===== config.mk =====
export PLATFORM = ihp-sg13g2
export DESIGN_NAME = mem_arbiter
export DESIGN_NICKNAME = d
export VERILOG_FILES = /design/src/rtl/mem_types_pkg.sv /design/src/rtl/mem_arbiter.sv
export SDC_FILE = /design/constraint.sdc
export NUM_CORES = 1
export LEC_CHECK = 0
export ABC_AREA = 1
export BUFFER_PORTS_ARGS = -buffer_cell sg13g2_buf_1
export CAP_MARGIN = 20
export CORE_MARGIN = 35
export CORE_UTILIZATION = 32
export CTS_BUF_LIST = sg13g2_buf_16
export DETAILED_ROUTE_END_ITERATION = 6
export PLACE_DENSITY = 0.95
export SYNTH_ARGS = -nofsm -noshare
export SYNTH_HDL_FRONTEND = slang
export SYNTH_SLANG_ARGS = --single-unit

===== constraint.sdc =====
create_clock -name CLK -period 1.7 [get_ports CLK]
set_input_delay 0.085 -clock CLK [delete_from_list [all_inputs] [get_ports CLK]]
set_output_delay 0.085 -clock CLK [all_outputs]
set_load 0.01 [all_outputs]

===== src/rtl/mem_types_pkg.sv =====
// Shared types for the memory arbiter: RAM handshake states, arbiter FSM
// states, default widths and the word type.
package mem_types_pkg;

    localparam int DEF_WORD_W     = 32;
    localparam int DEF_STARVE_MAX = 4;

    typedef enum logic [1:0] {
        FREE   = 2'd0,
        BUSY   = 2'd1,
        ACCESS = 2'd2,
        ERROR  = 2'd3
    } ramstate_t;

    typedef enum logic [1:0] {
        IDLE = 2'd0,
        DGNT = 2'd1,
        IGNT = 2'd2
    } arb_state_t;

    typedef logic [DEF_WORD_W-1:0] word_t;

endpackage


===== src/rtl/mem_arbiter.sv =====
// Single-port RAM arbiter between the dcache and icache control units.
// Grants one side at a time, keeps the dcache locked in across burst words,
// and forces the icache in after STARVE_MAX dcache words while it waits.
//
// state | meaning
// ------+-------------------------------------------------------------
// IDLE  | no grant; RAM strobes low, both sides stalled
// DGNT  | dcache owns the RAM port; completes a word on ramstate ACCESS
// IGNT  | icache owns the RAM port; completes a word on ramstate ACCESS
module mem_arbiter
    import mem_types_pkg::*;
#(
    parameter int STARVE_MAX = DEF_STARVE_MAX,
    parameter int WORD_W     = DEF_WORD_W
) (
    input  logic              CLK,
    input  logic              RST,
    input  logic              iREN,
    input  logic [WORD_W-1:0] iaddr,
    output logic              iwait,
    output logic [WORD_W-1:0] iload,
    input  logic              dREN,
    input  logic              dWEN,
    input  logic [WORD_W-1:0] daddr,
    input  logic [WORD_W-1:0] dstore,
    output logic              dwait,
    output logic [WORD_W-1:0] dload,
    output logic              ramREN,
    output logic              ramWEN,
    output logic [WORD_W-1:0] ramaddr,
    output logic [WORD_W-1:0] ramstore,
    input  logic [WORD_W-1:0] ramload,
    input  logic [1:0]        ramstate,
    output logic              ram_err
);

    localparam int CNT_W = $clog2(STARVE_MAX + 1);

    arb_state_t       state, next_state;
    logic [CNT_W-1:0] starve_cnt, starve_cnt_next;
    ramstate_t        rs;
    logic             dreq, access, d_done, i_done;
    logic             starve_full, starve_trip;

    assign rs     = ramstate_t'(ramstate);
    assign dreq   = dREN | dWEN;
    assign access = (rs == ACCESS);
    // A word only completes while its requester is still asking; a dropped
    // request in the same cycle as ACCESS is treated as an abort.
    assign d_done = (state == DGNT) & dreq & access;
    assign i_done = (state == IGNT) & iREN & access;

    assign starve_full = (starve_cnt == CNT_W'(STARVE_MAX));
    // Looks one word ahead so the grant flips right after the word that
    // reaches the limit, rather than one word later.
    assign starve_trip = ((32'(starve_cnt) + 32'd1) >= 32'(STARVE_MAX));

    // Read data is passed straight through; the wait lines qualify it.
    assign iload = ramload;
    assign dload = ramload;

    // State and starvation counter registers.
    always_ff @(posedge CLK) begin
        if (RST) begin
            state      <= IDLE;
            starve_cnt <= '0;
        end else begin
            state      <= next_state;
            starve_cnt <= starve_cnt_next;
        end
    end

    // Next-state selection and starvation counter update.
    always_comb begin
        next_state      = state;
        starve_cnt_next = starve_cnt;

        case (state)
            IDLE: begin
                if (dreq && !(iREN && starve_full))
                    next_state = DGNT;
                else if (iREN)
                    next_state = IGNT;
            end
            DGNT: begin
                if (!dreq)
                    next_state = IDLE;
                else if (access) begin
                    if (iREN && starve_trip)
                        next_state = IGNT;
                    else
                        next_state = DGNT;
                end
            end
            IGNT: begin
                if (!iREN)
                    next_state = IDLE;
                else if (access)
                    next_state = dreq ? DGNT : IGNT;
            end
            default: next_state = IDLE;
        endcase

        if (!iREN || i_done)
            starve_cnt_next = '0;
        else if (d_done && !starve_full)
            starve_cnt_next = starve_cnt + CNT_W'(1);
    end

    // RAM strobes, address/data mux and per-side wait decode.
    always_comb begin
        ramREN   = 1'b0;
        ramWEN   = 1'b0;
        ramaddr  = '0;
        ramstore = '0;
        iwait    = 1'b1;
        dwait    = 1'b1;
        ram_err  = 1'b0;

        case (state)
            DGNT: begin
                ramWEN   = dWEN;
                ramREN   = dREN & ~dWEN;
                ramaddr  = daddr;
                ramstore = dstore;
                dwait    = ~d_done;
                ram_err  = (rs == ERROR);
            end
            IGNT: begin
                ramREN   = iREN;
                ramaddr  = iaddr;
                iwait    = ~i_done;
                ram_err  = (rs == ERROR);
            end
            default: ;
        endcase

        if (RST) begin
            ramREN = 1'b0;
            ramWEN = 1'b0;
        end
    end

endmodule


Word-level counts from Yosys, hierarchy flattened --
Cells that the tools add are included.
Storage, ports and cells: register bits after elaboration 5, output and inout port bits 133, word-level logic and storage cells 52
Cells by class: add/subtract/negate cells 2, $lt $le $gt $ge 1, equality and inequality tests 8, multiplexer cells 18, bitwise operators 9, reductions and logical operators 12
Operators with widths (count):
- 32-bit one-hot mux with 2 select lines | 1
- 32-bit two-way mux | 1
- 2-bit two-way mux | 8
- 3-bit inequality test (second input constant) | 3
- 2-bit equality test (second input constant) | 3
- 1-bit two-way mux | 6
- 2-bit one-hot mux with 3 select lines | 1
- 1-bit bitwise AND | 5
- 3-bit by 1-bit adder with 4-bit output (second input constant) | 1
- 4-bit by 3-bit greater-or-equal comparator with 1-bit output (second input constant) | 1
- 1-bit logical AND | 4
- 2-bit OR reduction | 2
- 3-bit by 1-bit adder with 3-bit output (second input constant) | 1
- 3-bit equality test (second input constant) | 1
- 1-bit zero test | 3
- 1-bit inverter | 3
- 3-bit AND reduction | 1
- 2-bit by 1-bit equality test with 1-bit output (second input constant) | 1
- 2-bit zero test | 1
- 1-bit one-hot mux with 2 select lines | 1
- 1-bit logical OR | 1
- 1-bit bitwise OR | 1

Longest topological paths before layout --
Gate-level depths: netlist of run 1.
word-level depth 7, mapped depth 8

Worst setup path after synthesis of run 1 --
Ideal clock, no wire load.
path kind register to register, start register state[0], end register starve_cnt[2], data arrival time 769 ps, data required time 1579 ps, slack 810 ps, cell stages (with the launch flop) 9, path buffers 0, clock period less this slack 890 ps, cells stage by stage dfrbpq_1 > inv_1 > nor2_2 > nand2_2 > inv_2 > nand2_2 > nor3_2 > and2_1 > nor3_2
Between the ends: longest elaborated chain between the ends 5, elaborated cells on any way between the ends 9
Ends and longest elaborated chain:
- start, declared | line mem_arbiter.sv:39 | arb_state_t state, next_state;
- start signal, assigned | line mem_arbiter.sv:68 | state <= next_state;
- 2-bit equality test | line mem_arbiter.sv:51 | assign i_done = (state == IGNT) & iREN & access;
- 1-bit bitwise AND (2 in a row) | line mem_arbiter.sv:51
- 1-bit logical OR | line mem_arbiter.sv:104 | if (!iREN || i_done)
- 2-bit OR reduction (no line)
- end signal, assigned | line mem_arbiter.sv:69 | starve_cnt <= starve_cnt_next;
- end, declared | line mem_arbiter.sv:40 | logic [CNT_W-1:0] starve_cnt, starve_cnt_next;
Several ways; a longest one is shown, not always the timed one. A chain may end at the register's enable or synchronous reset.

Final worst setup path of run 1 --
start register state[0], end output port ramstore[3]
Between the ends: longest elaborated chain between the ends 2
Ends and longest elaborated chain:
- 2-bit by 1-bit equality test with 1-bit output | line mem_arbiter.sv:120 | case (state)
- 32-bit two-way mux | line mem_arbiter.sv:120
- end, declared | line mem_arbiter.sv:31 | output logic [WORD_W-1:0] ramstore,
Every way passes these cells.

==> results of run 1 <==
## state kept, by name, summed over array words and instances, names as in the netlist
name,flops
starve_cnt,3
state,2
## metal layers
metal | up-vias | global-route usage | part of all wire
Metal1 | 978 | - | -
Metal2 | 811 | 0.145 | 0.47
Metal3 | 46 | 0.116 | 0.51
Metal4 | 0 | 0.00314 | 0.018
Metal5 | - | 0 | 0
## through the flow
stage / std cells / setup slack, ns / power (mW)
after CTS: 388 / 0.391 / 1.01
after global routing: 388 / 0.270 / 1.07
final: 388 / 0.421 / 1.00
after floorplan: 269 / 0.810 / 0.485
after global placement: 384 / 0.612 / 0.677
after detailed placement: 384 / 0.524 / 0.691
## kinds of logic after synthesis
family          count (synthesis)  synth area share
compound gates                 41             0.165
buf+inv                       118             0.348
flops                           5             0.108
other cells                     1           0.00321
simple gates                  100             0.376
## path summary, 6_finish.rpt
check	end	slack [ns]
min	state[0]	0.15
max	ramstore[3]	0.42
max reg2reg	state[0]	0.70
min reg2reg	state[0]	0.34
## area by class of cell
cell class                      instances  area (sq um)  share of cell area
Clock buffer                            3           136              0.0417
Clock inverter                          1          5.44             0.00167
Inverter                               44           243              0.0745
Multi-Input combinational cell        141          1220               0.375
Sequential cell                         5           245              0.0751
Tie cell                                5          36.3              0.0111
Timing Repair Buffer                  189          1370               0.421
## Yosys cell counts
| library cell | n | area [sq um] |
|---|---|---|
| inv_2 | 2 | 14.5 |
| buf_2 | 3 | 27.2 |
| a21oi_1 | 7 | 63.5 |
| nand2_2 | 3 | 32.7 |
| dfrbpq_1 | 5 | 245 |
| nor2b_1 | 35 | 318 |
| and2_1 | 1 | 9.07 |
| nor3_2 | 2 | 32.7 |
| o21ai_1 | 34 | 308 |
| nor4_1 | 1 | 10.9 |
| tiehi | 1 | 7.26 |
| nor2_2 | 2 | 21.8 |
| nor2_1 | 7 | 50.8 |
| inv_1 | 42 | 229 |
| nand2_1 | 39 | 283 |
| nand3_1 | 5 | 45.4 |
| buf_1 | 71 | 515 |
| nor3_1 | 2 | 18.1 |
| nand4_1 | 1 | 10.9 |
| nand2b_1 | 2 | 18.1 |
## where the power goes
part	total [mW]	internal, mW	switching (mW)
sequential	0.178	0.172	0.00642
combinational	0.508	0.194	0.314
clock	0.314	0.258	0.0567
## cells in the final DEF (no fill, tap or decap)
| cell type | Yosys | routed |
|---|---|---|
| buf_1 | 71 | 188 |
| inv_1 | 42 | 43 |
| nand2_1 | 39 | 39 |
| nor2b_1 | 35 | 35 |
| o21ai_1 | 34 | 34 |
| nor2_1 | 7 | 7 |
| a21oi_1 | 7 | 7 |
| nand3_1 | 5 | 5 |
| dfrbpq_1 | 5 | 5 |
| tiehi | 1 | 5 |
| nand2_2 | 3 | 3 |
| buf_16 | 0 | 3 |
| nor2_2 | 2 | 2 |
| inv_2 | 2 | 2 |
| nor3_1 | 2 | 2 |
| nor3_2 | 2 | 2 |
| nand2b_1 | 2 | 2 |
| nor4_1 | 1 | 1 |
| nand4_1 | 1 | 1 |
| and2_1 | 1 | 1 |
| buf_2 | 3 | 1 |
==> flow_summary.yaml, run 1 <==
sta:
  drv_slew: 0
  max_slew_margin: 0.927
  rsz0062_at_grt: "false"
  hold_viol_final: 0
  hold_slack_ns: 0.146
  tns_ns: 0
  period_share: 0.752
  tightestPinTransition_ns: 0.183
  fin_skew_ns: 0.000575
  min_period_ns: 1.28
  setup_violations: 0
  fmax_mhz: 782
  drv_fanout: 0
route:
  vias_per_cell: 4.73
  dr_wl_metal3_um: 6130
  metal4_length_um: 212
  num_vias: 1835
  drt_iter0_drc: 106
  drc: 0
  wl_per_cell_um: 30.8
  first_pass_iters: 4
  metal2_length_um: 5610
  antenna_left: 0
  finalWirelength_um: 11900
clock_tree:
  cts_hold_buf: 0
  clockRootBuffer: "buf_16"
  clk_latency_ns: 0.12
  h-tree-depth: 1
  cts.clk_slew.worst_paths_ns: 0.02
  ctsLongestPathBuffers: 2
  cts_sinks: 5
  cts_resized: 0
  cts_setup_buffers: 0
  cts_tree: "done"
  cts_buffers: 3
worst_hold_path:
  min_path_cells: 2
  worstHoldPathType: "in -> reg"
  min-delay-start: "RST"
floorplan:
  initial_core_util: 0.339
  dieArea_sq_um: 23700
  nWellTaps: 0
  rows: 21
  pin_count: 268
  die_width_um: 154
  core_region_area_sq_um: 6670
  die_h_um: 154
place:
  io_buffers: 171
  hpwl_um: 11100
  placedInstanceArea_sq_um: 3120
  gp_congestion: 0.627
logic_synthesis:
  yosysSeqAreaShare: 0.108
  synth_seq_cells: 5
  ys_warn_count: 1
  syn_inst: 265
  netlist_area_sq_um: 2260
  ys_types: 20
  avgSynthCellArea_sq_um: 8.53
worst_setup_path:
  crit_path_end_kind: "output port"
  cp_max_fo: 8
  cpMaxStageDelayCell: "dfrbpq_1"
  crit-reg2reg-launch: "state[0]"
  slowest_delay_ns: 0.21
  crit_start: "state[0]"
  worst-path-stages: 8
  cp_data_arrival_time_ns: 1.19
  crit_path_frequent_cell: "buf_1"
  path_cells: "inv_1, nor2_2, inv_1, buf_2, buf_1, buf_1, nor2b_1, buf_1"
  required_ns: 1.62
  r2r_cells: 7
  critPathTopFamily: "buffers and inverters"
  path_buf_inv: 6
  critical_path_class: "reg -> out"
  start_kind: "flop"
cells_and_area:
  syn_to_final_growth_pct: 44.3
  layout.nets: 524
  fill_cells: 425
  finalInstanceArea_sq_um: 3260
  finalCoreUtilization: 0.489
  antenna_cells: 0
  drive_above_1_share: 0.0335
grt:
  grt_pass1_wl_um: 16300
  grt_max_degree: 9
  overflow: 0
  track_usage: 0.0653
  antenna_found_initial: 0
  grt_pass1_vias: 1843
pwr:
  p_per_area_nw_per_um2: 307
  p_leak_nw: 228
  peakVddDrop_uv: 2820
run:
  max_cap_viol_count: 0
run_status:
  outcome: "completed"
No activity file was read; power rests on OpenSTA's default activity.
==> inputs of run 2 (changes only) <==
--- a/config.mk
+++ b/config.mk
@@ -9,10 +9,10 @@
 export BUFFER_PORTS_ARGS = -buffer_cell sg13g2_buf_1
 export CAP_MARGIN = 20
 export CORE_MARGIN = 35
-export CORE_UTILIZATION = 32
+export CORE_UTILIZATION = 27
 export CTS_BUF_LIST = sg13g2_buf_16
 export DETAILED_ROUTE_END_ITERATION = 6
-export PLACE_DENSITY = 0.95
+export PLACE_DENSITY = 0.9
 export SYNTH_ARGS = -nofsm -noshare
 export SYNTH_HDL_FRONTEND = slang
 export SYNTH_SLANG_ARGS = --single-unit
==> constraint.sdc (replaced) <==
create_clock -name CLK -period 1.05 [get_ports CLK]
set_input_delay 0.0525 -clock CLK [delete_from_list [all_inputs] [get_ports CLK]]
set_output_delay 0.0525 -clock CLK [all_outputs]
set_load 0.01 [all_outputs]
==> flow_summary.yaml, run 2 (synthesized netlist as in run 1, its figures left out) <==
grt:
  grt_pass1_vias: 1785
  track_usage: 0.0580
  overflow: 0
  grt_pass1_wl_um: 15800
  grt_max_degree: 9
  antenna_found_initial: 0
clock_tree:
  cts_tree: "done"
  cts_hold_buf: 0
  cts_buffers: 3
  h-tree-depth: 1
  clockRootBuffer: "buf_16"
  cts.clk_slew.worst_paths_ns: 0.02
  clk_latency_ns: 0.12
  cts_sinks: 5
  ctsLongestPathBuffers: 2
sta:
  drv_fanout: 0
  max_slew_margin: 0.935
  drv_slew: 0
  fmax_mhz: 1010
  period_share: 0.946
  layout_setup_ws_ns: 0.0566
  setup_violations: 0
  tns_ns: 0
  hold_slack_ns: 0.105
  hold_viol_final: 0
  min_period_ns: 0.993
  fin_skew_ns: 0.00121
  tightestPinTransition_ns: 0.163
floorplan:
  dieArea_sq_um: 26100
  rows: 23
  die_h_um: 162
  nWellTaps: 0
  core_region_area_sq_um: 7930
  initial_core_util: 0.285
  pin_count: 268
  die_width_um: 162
route:
  wl_per_cell_um: 30.9
  drc: 0
  antenna_left: 0
  dr_wl_metal3_um: 6510
  finalWirelength_um: 12100
  drt_iter0_drc: 195
  metal4_length_um: 446
  metal2_length_um: 5110
  vias_per_cell: 4.85
  first_pass_iters: 4
  num_vias: 1893
cells_and_area:
  final_cell_mix: "buf_1 (159), inv_1 (43), nand2_1 (38)"
  largest_reg_flops: 3
  antenna_cells: 0
  syn_to_final_growth_pct: 50.3
  top_register: "starve_cnt"
  layout.nets: 526
  largestRegisters: "starve_cnt x3, state x2"
  drive_above_1_share: 0.121
  layout_commonest_cell: "buf_1"
  finalInstanceArea_sq_um: 3400
place:
  place_ws_ns: 0.0715
  gp_congestion: 0.642
  io_buffers: 171
  hpwl_um: 11200
  placedInstanceArea_sq_um: 3150
pwr:
  peakVddDrop_uv: 9240
  p_int_mw: 1.09
  switching_share: 0.366
  p_seq_frac: 0.170
  power_frac_comb: 0.535
  switching_power_mw: 0.631
  p_leak_nw: 298
  power_mw: 1.72
  clockPowerShare: 0.295
  p_per_area_nw_per_um2: 507
worst_setup_path:
  r2r_cells: 8
  start_kind: "flop"
  cp_data_arrival_time_ns: 0.96
  cp_max_fo: 4
  crit-reg2reg-launch: "state[0]"
  crit_path_end_kind: "flop"
  r2r_end: "starve_cnt[1]"
  required_ns: 1.02
  critical_path_class: "reg -> reg"
  r2r_slack_ns: 0.06
run_status:
  outcome: "completed"
worst_hold_path:
  hold_end: "dload[22]"
  worstHoldPathType: "in -> out"
  min-delay-start: "ramload[22]"
  min_path_cells: 0
run:
  max_cap_viol_count: 0
-- run 2: how the worst max path moves through the flow --
stage / startpoint / to / cells past startpoint
global route: state[0] / ramaddr[26] / 7
finish: state[0] / starve_cnt[1] / 8
CTS: state[0] / ramaddr[28] / 7
global placement: state[1] / ramaddr[28] / 7
floorplan: state[0] / starve_cnt[2] / 8
detailed placement: state[1] / state[0] / 7
-- run 2: area by class of cell --
type,count,area [sq um]
Fill cell,543,4530
Multi-Input combinational cell,141,1230
Timing Repair Buffer,191,1500
Inverter,44,243
Tie cell,5,36.3
Sequential cell,5,249
Clock inverter,1,5.44
Clock buffer,3,136
-- run 2: worst max-delay path, stage by stage (launching register included) --
cell,delay (ns)
dfrbpq_2,0.20
inv_1,0.06
nor2_2,0.08
nand2_2,0.09
inv_2,0.05
nand2_2,0.08
nor2_1,0.12
nor2_1,0.06
nor3_1,0.11
-- run 2: power by group through the flow --
stage	Sequential [mW]	Combinational [mW]	Clock, mW
floorplan	0.288	0.498	0
global placement	0.288	0.831	0
detailed placement	0.290	0.858	0
CTS	0.289	0.873	0.513
global route	0.293	1.01	0.523
finish	0.293	0.922	0.509
-- run 2: repair_timing --
| action | CTS | global route |
|---|---|---|
| pin swaps | 0 | 3 |
| resized for setup | 7 | 31 |
| setup endpoints to repair | 21 | 66 |
| setup buffers | 0 | 1 |
-- run 2: routing by layer --
layer	share of wire	up-vias	track usage
Metal1	-	988	-
Metal4	0.037	0	0.00388
Metal5	0	-	0
Metal2	0.42	821	0.122
Metal3	0.54	84	0.108
-- run 2: through the flow --
step           utilization  cells
3_5_place_dp         0.398    385
3_3_place_gp         0.398    385
5_1_grt              0.429    390
4_1_cts              0.417    389
2_1_floorplan            -    269
6_report             0.429    390
